===== src/rtl/mlp_layer_sequencer_if.sv =====
// Handshake bundle between the MLP layer sequencer and its host / fc_layer chain.
// The sequencer uses the slave modport; the host side uses master.
interface mlp_layer_sequencer_if #(
  parameter int unsigned num_layers = 5,
  parameter int unsigned cnt_width  = 16
);
  logic                  i_enable;
  logic                  i_frame_valid;
  logic                  o_frame_ready;
  logic [num_layers-1:0] i_busy;
  logic [num_layers-1:0] o_start;
  logic [num_layers-1:0] o_next_busy;
  logic                  o_frame_done;
  logic [cnt_width-1:0]  o_frame_cnt;
  logic                  o_overflow;
  logic [num_layers-1:0] o_timeout;

  modport master (
    output i_enable, i_frame_valid, i_busy,
    input  o_frame_ready, o_start, o_next_busy, o_frame_done, o_frame_cnt,
           o_overflow, o_timeout
  );

  modport slave (
    input  i_enable, i_frame_valid, i_busy,
    output o_frame_ready, o_start, o_next_busy, o_frame_done, o_frame_cnt,
           o_overflow, o_timeout
  );
endinterface


===== src/rtl/mlp_layer_sequencer.sv =====
// Start/completion scheduler for a chain of fc layers: tracks per-layer input
// buffer occupancy, issues start pulses, watches for stuck layers, counts frames.
module mlp_layer_sequencer #(
  parameter int unsigned num_layers    = 5,
  parameter int unsigned start_timeout = 15,
  parameter int unsigned cnt_width     = 16
) (
  input  logic                 clk,
  input  logic                 rst,
  mlp_layer_sequencer_if.slave bus
);

  localparam int unsigned WD_W = $clog2(start_timeout + 1);

  typedef enum logic [1:0] {IDLE, ARMED, RUN} layer_state_e;

  layer_state_e          state_q [num_layers];
  layer_state_e          state_d [num_layers];
  logic [WD_W-1:0]       wdog_q  [num_layers];
  logic [WD_W-1:0]       wdog_d  [num_layers];

  logic [num_layers-1:0] full_q;
  logic [num_layers-1:0] full_d;
  logic [num_layers:0]   full_ext;
  logic [num_layers-1:0] arm;
  logic [num_layers-1:0] done;
  logic [num_layers-1:0] tmo;
  logic [num_layers-1:0] clr;
  logic [num_layers-1:0] fill;

  logic [num_layers-1:0] start_q;
  logic [num_layers-1:0] timeout_q;
  logic                  ready_q;
  logic                  frame_done_q;
  logic                  overflow_q;
  logic                  overflow_d;
  logic [cnt_width-1:0]  cnt_q;

  // Buffer past the last layer never exists, so the last layer is never blocked.
  assign full_ext = {1'b0, full_q};

  // Set wins over clear: a handoff into a buffer emptied in the same cycle keeps it full.
  assign clr        = done | tmo;
  assign fill       = {done[num_layers-2:0], bus.i_frame_valid};
  assign full_d     = fill | (full_q & ~clr);
  assign overflow_d = overflow_q | (bus.i_frame_valid & full_q[0] & ~clr[0]);

  // Per-layer next state, start request, completion and watchdog expiry.
  always_comb begin
    for (int k = 0; k < int'(num_layers); k++) begin
      state_d[k] = state_q[k];
      wdog_d[k]  = wdog_q[k];
      arm[k]     = 1'b0;
      done[k]    = 1'b0;
      tmo[k]     = 1'b0;
      unique case (state_q[k])
        IDLE: begin
          if (bus.i_enable && full_ext[k] && !full_ext[k+1]) begin
            state_d[k] = ARMED;
            wdog_d[k]  = '0;
            arm[k]     = 1'b1;
          end
        end
        ARMED: begin
          if (bus.i_busy[k]) begin
            state_d[k] = RUN;
          end else if (wdog_q[k] == WD_W'(start_timeout - 1)) begin
            state_d[k] = IDLE;
            tmo[k]     = 1'b1;
          end else begin
            wdog_d[k] = wdog_q[k] + 1'b1;
          end
        end
        RUN: begin
          if (!bus.i_busy[k]) begin
            state_d[k] = IDLE;
            done[k]    = 1'b1;
          end
        end
        default: state_d[k] = IDLE;
      endcase
    end
  end

  always_ff @(posedge clk or negedge rst) begin
    if (!rst) begin
      for (int k = 0; k < int'(num_layers); k++) begin
        state_q[k] <= IDLE;
        wdog_q[k]  <= '0;
      end
    end else begin
      for (int k = 0; k < int'(num_layers); k++) begin
        state_q[k] <= state_d[k];
        wdog_q[k]  <= wdog_d[k];
      end
    end
  end

  // Occupancy flags and registered host-visible status.
  always_ff @(posedge clk or negedge rst) begin
    if (!rst) begin
      full_q       <= '0;
      start_q      <= '0;
      timeout_q    <= '0;
      ready_q      <= 1'b1;
      frame_done_q <= 1'b0;
      overflow_q   <= 1'b0;
      cnt_q        <= '0;
    end else begin
      full_q       <= full_d;
      start_q      <= arm;
      timeout_q    <= timeout_q | tmo;
      ready_q      <= ~full_d[0];
      frame_done_q <= done[num_layers-1];
      overflow_q   <= overflow_d;
      cnt_q        <= cnt_q + cnt_width'(done[num_layers-1]);
    end
  end

  assign bus.o_start       = start_q;
  assign bus.o_frame_ready = ready_q;
  assign bus.o_next_busy   = full_ext[num_layers:1];
  assign bus.o_frame_done  = frame_done_q;
  assign bus.o_frame_cnt   = cnt_q;
  assign bus.o_overflow    = overflow_q;
  assign bus.o_timeout     = timeout_q;

endmodule

===== src/flat_wrapper.sv =====
// flat-port wrapper written by rule: the top's interface ports become plain ports
module mlp_layer_sequencer_flat 
#(
  parameter int unsigned num_layers    = 5,
  parameter int unsigned start_timeout = 15,
  parameter int unsigned cnt_width     = 16
)
  (clk, rst, bus_i_enable, bus_i_frame_valid, bus_i_busy, bus_o_frame_ready, bus_o_start, bus_o_next_busy, bus_o_frame_done, bus_o_frame_cnt, bus_o_overflow, bus_o_timeout);
  mlp_layer_sequencer_if #(.num_layers(num_layers), .cnt_width(cnt_width)) bus_i ();
  input  logic clk;
  input  logic rst;
  input wire logic [$bits(bus_i.i_enable)-1:0] bus_i_enable;
  input wire logic [$bits(bus_i.i_frame_valid)-1:0] bus_i_frame_valid;
  input wire logic [$bits(bus_i.i_busy)-1:0] bus_i_busy;
  output wire logic [$bits(bus_i.o_frame_ready)-1:0] bus_o_frame_ready;
  output wire logic [$bits(bus_i.o_start)-1:0] bus_o_start;
  output wire logic [$bits(bus_i.o_next_busy)-1:0] bus_o_next_busy;
  output wire logic [$bits(bus_i.o_frame_done)-1:0] bus_o_frame_done;
  output wire logic [$bits(bus_i.o_frame_cnt)-1:0] bus_o_frame_cnt;
  output wire logic [$bits(bus_i.o_overflow)-1:0] bus_o_overflow;
  output wire logic [$bits(bus_i.o_timeout)-1:0] bus_o_timeout;
  assign bus_i.i_enable = bus_i_enable;
  assign bus_i.i_frame_valid = bus_i_frame_valid;
  assign bus_i.i_busy = bus_i_busy;
  assign bus_o_frame_ready = bus_i.o_frame_ready;
  assign bus_o_start = bus_i.o_start;
  assign bus_o_next_busy = bus_i.o_next_busy;
  assign bus_o_frame_done = bus_i.o_frame_done;
  assign bus_o_frame_cnt = bus_i.o_frame_cnt;
  assign bus_o_overflow = bus_i.o_overflow;
  assign bus_o_timeout = bus_i.o_timeout;
  mlp_layer_sequencer #(.num_layers(num_layers), .start_timeout(start_timeout), .cnt_width(cnt_width)) u_core (.clk(clk), .rst(rst), .bus(bus_i));
endmodule

===== config.mk =====
export PLATFORM = asap7
export DESIGN_NAME = mlp_layer_sequencer_flat
export DESIGN_NICKNAME = d
export VERILOG_FILES = /design/src/rtl/mlp_layer_sequencer_if.sv /design/src/rtl/mlp_layer_sequencer.sv /design/src/flat_wrapper.sv
export SDC_FILE = /design/constraint.sdc
export NUM_CORES = 1
export LEC_CHECK = 0
export ABC_AREA = 0
export ABC_CLOCK_PERIOD_IN_PS = 420
export BUFFER_PORTS_ARGS = -buffer_cell BUFx4_ASAP7_75t_R
export CELL_PAD_IN_SITES_DETAIL_PLACEMENT = 1
export CELL_PAD_IN_SITES_GLOBAL_PLACEMENT = 1
export CORE_UTILIZATION = 35
export CORNER = WC
export CTS_CLUSTER_DIAMETER = 20
export DETAILED_ROUTE_END_ITERATION = 12
export PLACE_DENSITY_LB_ADDON = 0.1
export SETUP_SLACK_MARGIN = 20.0
export SYNTH_ARGS = -nofsm -noshare
export SYNTH_HDL_FRONTEND = slang
export SYNTH_SLANG_ARGS = --single-unit

===== constraint.sdc =====
# times in ps, capacitances in fF
create_clock -name clk -period 420 [get_ports clk]
set_input_delay 42 -clock clk [delete_from_list [all_inputs] [get_ports clk]]
set_output_delay 42 -clock clk [all_outputs]
set_load 2 [all_outputs]

* After elaboration in Yosys (flattened, before gate mapping)
Index checks and enable logic that the tools add are counted.
Widths: inputs -> output; s select.
** Word-level totals
- Word-level logic and storage cells :: 186
- Output and inout bits :: 34
- Input bits :: 9
- Register bits after elaboration :: 64
** Cells by class
- Add/subtract/negate cells :: 6
- Reduce and logical (&&, ||, !) cells :: 33
- Bitwise gates (word level) :: 10
- Muxes and demuxes :: 80
- Eq/ne operators :: 40
** Operators by type and width (count)
- $mux 4 :: 15
- $mux 2 :: 20
- $pmux 4 s2 :: 5
- $mux 1 :: 35
- $ne 2x2->1 const B :: 15
- $pmux 2 s3 :: 5
- $add 4x1->4 const B :: 5
- $eq 4x4->1 const B :: 5
- $reduce_and 4->1 :: 5
- $add 16x1->16 :: 1
- $ne 3x2->1 const B :: 5
- $or 5x5->5 :: 3
- $reduce_and 3->1 :: 5
- $eq 2x1->1 const B :: 5
- $eq 2x2->1 const B :: 5
- $logic_not 2->1 :: 5
- $ne 2x1->1 const B :: 5
- $reduce_bool 2->1 :: 5
- $logic_and 1x1->1 :: 9
- $and 5x5->5 :: 1
- $not 5->5 :: 1
- $logic_not 1->1 :: 4
- $and 1x1->1 :: 2
- $not 1->1 :: 2
- $or 1x1->1 :: 1

* Longest topological paths before layout
Gate-level depths: netlist of the first run.
- Depth in word-level cells :: 9
- Gate-level depth with buffers :: 7
- Mapped depth without buffers :: 5

* Worst setup path after synthesis of the first run
Ideal clock, no wire load.
- Kind :: register to register
- From :: register u_core.cnt_q[0], in the netlist u_core.bus.o_frame_cnt[0]
- To :: register u_core.cnt_q[9], in the netlist u_core.bus.o_frame_cnt[9]
- Cell stages (with the launch flop) :: 6
- Period minus slack after synthesis :: 432.4 ps
- Buffers on the path :: 0
- Arrival :: 394.3 ps
- Library setup time :: 38.1 ps
- Path slack :: -12.4 ps
- Required time :: 381.9 ps
- Path through :: DFFASRHQNx1 > OR3x1 > OR4x1 > OR4x1 > OR4x1 > XNOR2x1
** On the way
- Cells in the longest elaborated chain, start to end :: 1
** Ends and longest elaborated chain
- from (decl) :: RTL line mlp_layer_sequencer.sv:37 : logic [cnt_width-1:0] cnt_q;
- from (signal assigned) :: RTL line mlp_layer_sequencer.sv:116 : cnt_q <= cnt_q + cnt_width'(done[num_layers-1]);
- $add 16x1->16 :: RTL line mlp_layer_sequencer.sv:116
Every way passes these cells.
A chain may end at the register's enable or synchronous reset.

* Final worst setup path of the first run
- From :: register u_core.cnt_q[2], in the netlist u_core.bus.o_frame_cnt[2]
- To :: register u_core.cnt_q[10], in the netlist u_core.bus.o_frame_cnt[10]
The elaborated chain is that of the path after synthesis.

==> results.txt, run 1 <==
- A synthesized cell averages 0.143 um^2.
* Result of the run: complete, no violations
* Static Leak: around 540 nW
* # port buffers: 41
* Largest delay share family, worst path: simple AND/OR/NAND/NOR gates
* Post-layout min period: 404 ps
- Post-Layout Cell Count: 526
- After clock tree synthesis, the clock-pin slew on the worst setup and hold paths is 31 ps.
- Counting stages on the worst path, the most repeated cell is OR4x1_ASAP7_75t_R.
- At the end of routability-driven placement, the weighted congestion stood at between 0.5 and 0.6.
* Clk Latency, worst-skew pair: 89 ps
- The routed layout has 3076 vias.
- CTS Root Cell: BUFx4_ASAP7_75t_R
- The min-delay analysis places its worst path in the category in -> async.
* Number of primary I/O pins: 43
* Ratio of total power to cell area: 8920 nW/um^2
- The die covers between 150 and 200 um^2.
* Hold Vio Cnt, Final: 0
* Pin count of the biggest net entering global routing: 41
* Maximum clock frequency: 2470 MHz
- Setup repair after global routing could not meet its margin everywhere.
- The slowest stage of the critical path belongs to the cell DFFASRHQNx1_ASAP7_75t_R.
- Cell area after technology mapping: 45.6 um^2
- Final total power: 0.509 mW
- Max transition margin: 53.2%
* Layout-stage area growth over the synthesis result: 25.2%
* Combined global-route utilization of all metal layers: 5.92%
- DR WL M4: 43 um
- After routing, the total negative slack on setup checks comes to 0 ps.
- Number of global-route vias before repair: 3018
* Via-per-instance ratio: between 5 and 6
* Layout filler cell count: 854
- R2R Setup Slk: 16 ps
- At the end of the flow, the number of nets in the layout was 450.
- In the detailed route, the total length drawn on M3 is 394 um.
- M2 routed wirelength after detailed routing: 335 um
- Setup violations remaining at the end of the flow were counted as 0.
- The detail route stage leaves a number of antenna-violating nets equal to 0.
- DRT Pass-1 Iters: 3
- For the worst setup path, the data arrival time is 465 ps.
* Drc violations: 0
- The max-slew violation count came to 0.
- The first global-routing pass estimated 1370 um of wire.
- In this run the critical register-to-register path is captured at u_core.bus.o_frame_cnt[10].
- For the pin with the worst max-slew slack, the measured transition is roughly 150 ps.
- After legalization and detailed placement, the total HPWL measured 609 um.
- Die height: 13.4 um
* Area inside the core boundary: 126 um^2
- In the finished design, the share of the clock period the worst path needs comes to a little over nine tenths.
- The largest single stage delay on the critical path is 96 ps.
* H-tree levels: 3
* Worst-path maximum fanout: 5
- For this run the aggregate overflow at the end of global routing stands at 0.
- Initial core utilization: 36.3%
- Data on the critical path is required at its endpoint by 481 ps.
- The setup path with the least slack is of type reg -> reg.
- R2R depth: 6
* Unique cell type count in the Yosys netlist: 27
- Total wirelength of the detailed-routed design: 807 um
- Synthesis produced a netlist whose cell count is 318.
- Buffers plus inverters on the worst setup path: 1
* Reg2Reg Launch Point: u_core.bus.o_frame_cnt[2]
- CP endpoint kind: register
- Post-DR wirelength/cell: 1.53 um
* CP Cell Sequence: OR3x1 -> OR4x1 -> OR4x1 -> BUFx2 -> NOR2x1 -> OA21x2
- TritonCTS clock tree: built
* Type of origin of the critical path: register
- Peak supply drop: ~0.0020 V
- N_diodes: 0
- Clock buffers created by TritonCTS: 9
* Die X-Extent: ~13 um
* Register area share after synthesis: 53.2%
- The longest clock path from root to sink contains 2 buffers.
- The clock arrives with 5.42 ps of skew.
* Worst hold slack across all endpoints: 1.79 ps
- The tree built by TritonCTS fans out to between 60 and 70 sinks.
- The number of placed instances, taps included, is 500.
* Leading cell type in the layout, fill and taps excluded: INVx1_ASAP7_75t_R
- For this run, the number of Yosys warnings is 1.
- For this block, the initial DRC count from the detailed router was 23.
- After floorplanning, the core was divided into 41 placement rows.
* Flip-flop and latch count after synthesis: 64
- Across the run, the number of max-cap violations was 0.
* Highest-count cells in the layout ignoring fill and taps: INVx1_ASAP7_75t_R, DFFASRHQNx1_ASAP7_75t_R, TIEHIx1_ASAP7_75t_R
- Fraction of layout cells with a size suffix above 1: 27.7%
[Yosys cell counts]
| cell type | count | area share [%] |
|---|---|---|
| INVx1_ASAP7_75t_R | 70 | 6.7 |
| DFFASRHQNx1_ASAP7_75t_R | 64 | 53 |
| OR3x1_ASAP7_75t_R | 27 | 5.2 |
| BUFx2_ASAP7_75t_R | 16 | 2.6 |
| AND2x2_ASAP7_75t_R | 13 | 2.5 |
| AO21x1_ASAP7_75t_R | 13 | 2.5 |
| OAI21x1_ASAP7_75t_R | 13 | 3.3 |
| NAND2x1_ASAP7_75t_R | 12 | 2.3 |
| NOR2x1_ASAP7_75t_R | 12 | 2.3 |
| OA21x2_ASAP7_75t_R | 11 | 2.5 |
| OR4x1_ASAP7_75t_R | 11 | 2.5 |
| AND3x1_ASAP7_75t_R | 9 | 1.7 |
| OR2x2_ASAP7_75t_R | 6 | 1.2 |
| XNOR2x1_ASAP7_75t_R | 6 | 2.3 |
| AOI21x1_ASAP7_75t_R | 5 | 1.3 |
| XNOR2x2_ASAP7_75t_R | 5 | 1.8 |
| AO32x1_ASAP7_75t_R | 4 | 1.0 |
| OA211x2_ASAP7_75t_R | 4 | 1.0 |
| OR5x1_ASAP7_75t_R | 4 | 1.0 |
| AND4x1_ASAP7_75t_R | 3 | 0.67 |
| XOR2x2_ASAP7_75t_R | 3 | 1.1 |
| AND5x1_ASAP7_75t_R | 2 | 0.51 |
| BUFx3_ASAP7_75t_R | 1 | 0.19 |
| OA22x2_ASAP7_75t_R | 1 | 0.32 |
| OAI22x1_ASAP7_75t_R | 1 | 0.32 |
| TIEHIx1_ASAP7_75t_R | 1 | 0.096 |
| TIELOx1_ASAP7_75t_R | 1 | 0.096 |
[area by class of cell]
cell class / count / area (um^2) / share of cell area (%)
tie cells: 65 / 2.84 / 4.98
repair buffers: 66 / 6.07 / 10.6
well taps: 82 / 2.39 / 4.19
clock buffers: 14 / 1.52 / 2.66
inverters: 70 / 3.06 / 5.36
flip-flops and latches: 64 / 24.3 / 42.5
multi-input cells: 165 / 17.0 / 29.7
[layer usage]
layer / vias up / track usage [%] / part of all wire, %
M1: 1184 / - / -
M2: 1756 / 13.1 / 42
M3: 98 / 11.5 / 49
M4: 38 / 1.82 / 5.3
M5: 0 / 2.92 / 4.1
M6: 0 / 0 / 0
M7: - / 0 / 0
[kinds of logic after synthesis]
kind of cell	count (synthesis)	synth area share, %
flops	64	53.2
simple gates	99	19.8
buf+inv	87	9.46
other cells	2	0.192
xor+xnor	14	5.11
compound gates	52	12.2
[sequential cells by signal, indices dropped and copies added, names as in the netlist]
name / flops
u_core.full_q: 5
u_core.bus.o_timeout: 5
u_core.bus.o_overflow: 1
u_core.bus.o_frame_cnt: 16
u_core.bus.o_start: 5
u_core.state_q: 10
u_core.bus.o_frame_done: 1
u_core.wdog_q: 20
u_core.bus.o_frame_ready: 1
[power by group]
part	switching (mW)	internal, mW
clock	0.0459	0.0495
combinational	0.0978	0.104
sequential	0.0368	0.175
[timing repair]
| item | 4_1_cts | 5_1_grt |
|---|---|---|
| endpoints found under the setup margin | 8 | 9 |
| setup buffers | 1 | 2 |
| hold buffers | 9 | 0 |
| resized for setup | 1 | 0 |
| pin swaps | 5 | 2 |
| endpoints found under the hold margin | 50 | 0 |
| gates cloned | 0 | 0 |
[through the flow]
step	setup slack [ps]	util [%]	instance area, um^2
6_report	15.9	45.5	57.1
5_1_grt	2.35	45.5	57.1
4_1_cts	7.20	45.4	56.9
3_5_place_dp	9.70	43.6	54.7
3_3_place_gp	13.9	43.6	54.7
2_1_floorplan	0.634	-	48.4
[worst max-delay path by stage]
stage	from	to	slack, ps	cells after the start
3_5_place_dp	u_core.bus.o_frame_cnt[1]	u_core.bus.o_frame_cnt[7]	10	6
5_1_grt	u_core.bus.o_frame_cnt[2]	u_core.bus.o_frame_cnt[9]	2	5
2_1_floorplan	u_core.bus.o_frame_cnt[0]	u_core.bus.o_frame_cnt[9]	0.6	5
3_3_place_gp	u_core.bus.o_frame_cnt[2]	u_core.bus.o_frame_cnt[7]	14	6
4_1_cts	u_core.bus.o_frame_cnt[1]	u_core.bus.o_frame_cnt[9]	7	5
6_report	u_core.bus.o_frame_cnt[2]	u_core.bus.o_frame_cnt[10]	16	6
(Power assumes the default switching activity.)
==> inputs of run 2 (changes only) <==
PLACE_DENSITY_LB_ADDON = 0.15   (was 0.1)
==> results.txt, run 2 (synthesis gave the netlist of run 1 again) <==
- TritonCTS clock tree: built
- Total half-perimeter wirelength after legalization and detailed placement: 630 um (+3.3%)
- Number of buffers on the longest clock path: 2 (unchanged)
- Initial core utilization: 36.3% (unchanged)
- The global placer's final weighted congestion was 0.519 (-5.3%).
* Clock buffers created by TritonCTS: 9 (unchanged)
- Worst-path maximum fanout: 5 (unchanged)
- Clock-pin slew reported for the worst setup and hold paths after clock tree synthesis: 30 ps (about the same)
* H-tree levels: 3 (unchanged)
- Dominant cell type by count on the critical path: OR4x1_ASAP7_75t_R
* Internal Pwr Total: 0.331 mW (+0.83%)
- Max-slew violation count: 0 (unchanged)
- The number of endpoints failing setup at the final stage was 0 (unchanged).
- The final worst slack is 12.3 ps (-3.61 ps).
- Post-DR wirelength/cell: 1.57 um (+2.2%)
- The cell row count was 41 (unchanged).
- The final number of hold-violating endpoints was 0 (unchanged).
- Net Switching: 0.181 mW (+0.23%)
- The flow ran to the end, and the final reports show no timing, DRC or antenna violations.
- Post-layout min period: 408 ps (+3.61 ps)
- Setup repair after global routing could not meet its margin everywhere.
- Maximum clock frequency: 2450 MHz (-0.89%)
* Drc violations: 0 (unchanged)
- Clk Latency, worst-skew pair: 89 ps (about the same)
- DRT Pass-1 Iters: 2 (-1)
- Number of maximum-capacitance constraint violations: 0 (unchanged)
- Net total in the final layout: 454 (+0.89%)
* Number of primary I/O pins: 43 (unchanged)
* CP Cell Sequence: OR3x1 -> OR4x1 -> OR4x1 -> OR4x1 -> XNOR2x1
* Post-route clock skew: 5.48 ps (+0.0542 ps)
- CP endpoint kind: register
- Gate power share: 40.7% (+1.0 points)
* Data arrival time of the critical path: 468 ps (+3 ps)
- Post-Layout Cell Count: 530 (+0.76%)
- The clock power share came to 18.5% (-0.2 points).
- # port buffers: 41 (unchanged)
- Via-per-instance ratio: 5.83 (-0.37%)
- The vertical die dimension was 13.4 um (unchanged).
* Count of nets left with antenna violations after detail routing: 0 (unchanged)
- FF/Latch Area: 24.3 um^2 (unchanged)
- The library cell used most frequently in the layout, excluding fill and tap cells, is INVx1_ASAP7_75t_R.
- Layout-stage area growth over the synthesis result: 25.9%
- The maximum cell stage delay along the critical path came to 96 ps (about the same).
- Pin count of the biggest net entering global routing: 45 (+9.8%)
- The maximum VDD drop was 0.00233 V (+14%).
* Global-route wire length before repair: 1410 um (+3.1%)
* Gr ovfl total: 0 (unchanged)
* Number of global-route vias before repair: 3049 (+1.0%)
* Number of sinks handled by clock tree synthesis: 64 (unchanged)
- Fraction of layout cells with a size suffix above 1: 28.3% (+0.65 points)
* Max reg flops: 20 (unchanged)
* Sequential group share of total power: 40.8% (-0.8 points)
- STA classifies the critical path startpoint as a register.
- The total die area was 180 um^2 (unchanged).
- Layout filler cell count: 840 (-1.6%)
- Kind of critical path: reg -> reg
* N_diodes: 0 (unchanged)
* Slowest cell on the critical path: DFFASRHQNx1_ASAP7_75t_R
- Static Leak: 547 nW (+1.1%)
- Worst min-delay path category: in -> async
- Total wirelength of the detailed-routed design: 831 um (+3.0%)
- The footprint of the multi-input gates came to 17.0 um^2 (unchanged).
- Ranked by flip-flop count, first place goes to u_core.wdog_q.
- The areal power density over the cells was 8920 nW/um^2 (about the same).
* Final total power: 0.512 mW (+0.62%)
- Worst EP required: 480 ps (about the same)
* Combined global-route utilization of all metal layers: 6.12% (+0.20 points)
* Via Count: 3088 (+0.39%)
- The post-route fraction of the period consumed by the critical path is 97.1% (+0.86 points).
* Worst slack after detailed placement: -4.09 ps (-13.8 ps)
- Measured slew at the worst slew-check pin: 166 ps (+15.7 ps)
- Die X-Extent: 13.4 um (unchanged)
- The final core utilization came to 45.7% (+0.27 points).
- Max transition margin: 48.3% (-4.9 points)
* CTS Root Cell: BUFx4_ASAP7_75t_R
- Area inside the core boundary: 126 um^2 (unchanged)
- The number of violations reported at the end of detailed-routing iteration 0 is 46 (+100%).
* Switch share: 35.3% (-0.14 points)
* Placed cell count: 501 (+0.20%)
* Highest-count cells in the layout ignoring fill and taps: INVx1_ASAP7_75t_R, DFFASRHQNx1_ASAP7_75t_R, TIEHIx1_ASAP7_75t_R
-- run 2: cell types whose count changed in the layout (fill, tap and decap cells not counted), sizes merged --
| cell | previous run | this run |
|---|---|---|
| BUF | 80 | 84 |
-- run 2: worst paths after layout --
path	cells past startpoint	endpoint	slack (ps)	start
max in group asynchronous	3	u_core.bus.o_start[4]	293	rst
min in group clk	4	u_core.bus.o_timeout[0]	16	bus_i_busy[0]
worst min register to register	1	u_core.bus.o_timeout[1]	82	u_core.bus.o_timeout[1]
worst max-delay path	5	u_core.bus.o_frame_cnt[9]	12	u_core.bus.o_frame_cnt[0]
worst max register to register	5	u_core.bus.o_frame_cnt[9]	12	u_core.bus.o_frame_cnt[0]
worst min-delay path	2	u_core.wdog_q[14]	5	rst
-- run 2: critical path: cells and delay by family, from the launching register on --
family | cells | cell delay [ps]
AND/OR/NAND/NOR | 4 | 263
XOR/XNOR | 1 | 20
flip-flops | 1 | 96
-- run 2: layer usage --
metal | GRT usage, % | wire, um
M4 | 2.31 | 55
M7 | 0 | 0
M2 | 13.2 | 326
M6 | 0 | 0
M3 | 12.2 | 419
M5 | 2.50 | 29
-- run 2: timing repair --
item | 4_1_cts | 5_1_grt
hold buffers | 8 | 1
gates resized for setup | 1 | 1
setup buffers | 4 | 2
pin swaps | 7 | 5
endpoints found under the setup margin | 10 | 11
hold endpoints to repair | 53 | 1
-- run 2: metrics by stage --
stage          cell area (um^2)  TNS (ps)  hold WS, ps
2_1_floorplan              48.4         0       -0.842
3_3_place_gp               54.8         0         70.6
3_5_place_dp               54.8     -9.47         71.1
4_1_cts                    57.2         0         2.33
5_1_grt                    57.4         0         4.02
6_report                   57.4         0         5.46
-- run 2: power groups by stage --
stage                     clock network [mW]  logic [mW]  registers, mW
after floorplan                            0       0.160          0.213
after global placement                     0       0.204          0.212
after detailed placement                   0       0.205          0.213
after CTS                             0.0970       0.210          0.210
after global routing                   0.102       0.221          0.213
final                                 0.0946       0.209          0.209
-- run 2: area by class of cell --
cell class / count / share of cell area (%)
clock buffers: 14 / 2.64
inverters: 70 / 5.33
multi-input cells: 165 / 29.5
flip-flops and latches: 64 / 42.2
well taps: 82 / 4.16
tie cells: 65 / 4.95
repair buffers: 70 / 11.1
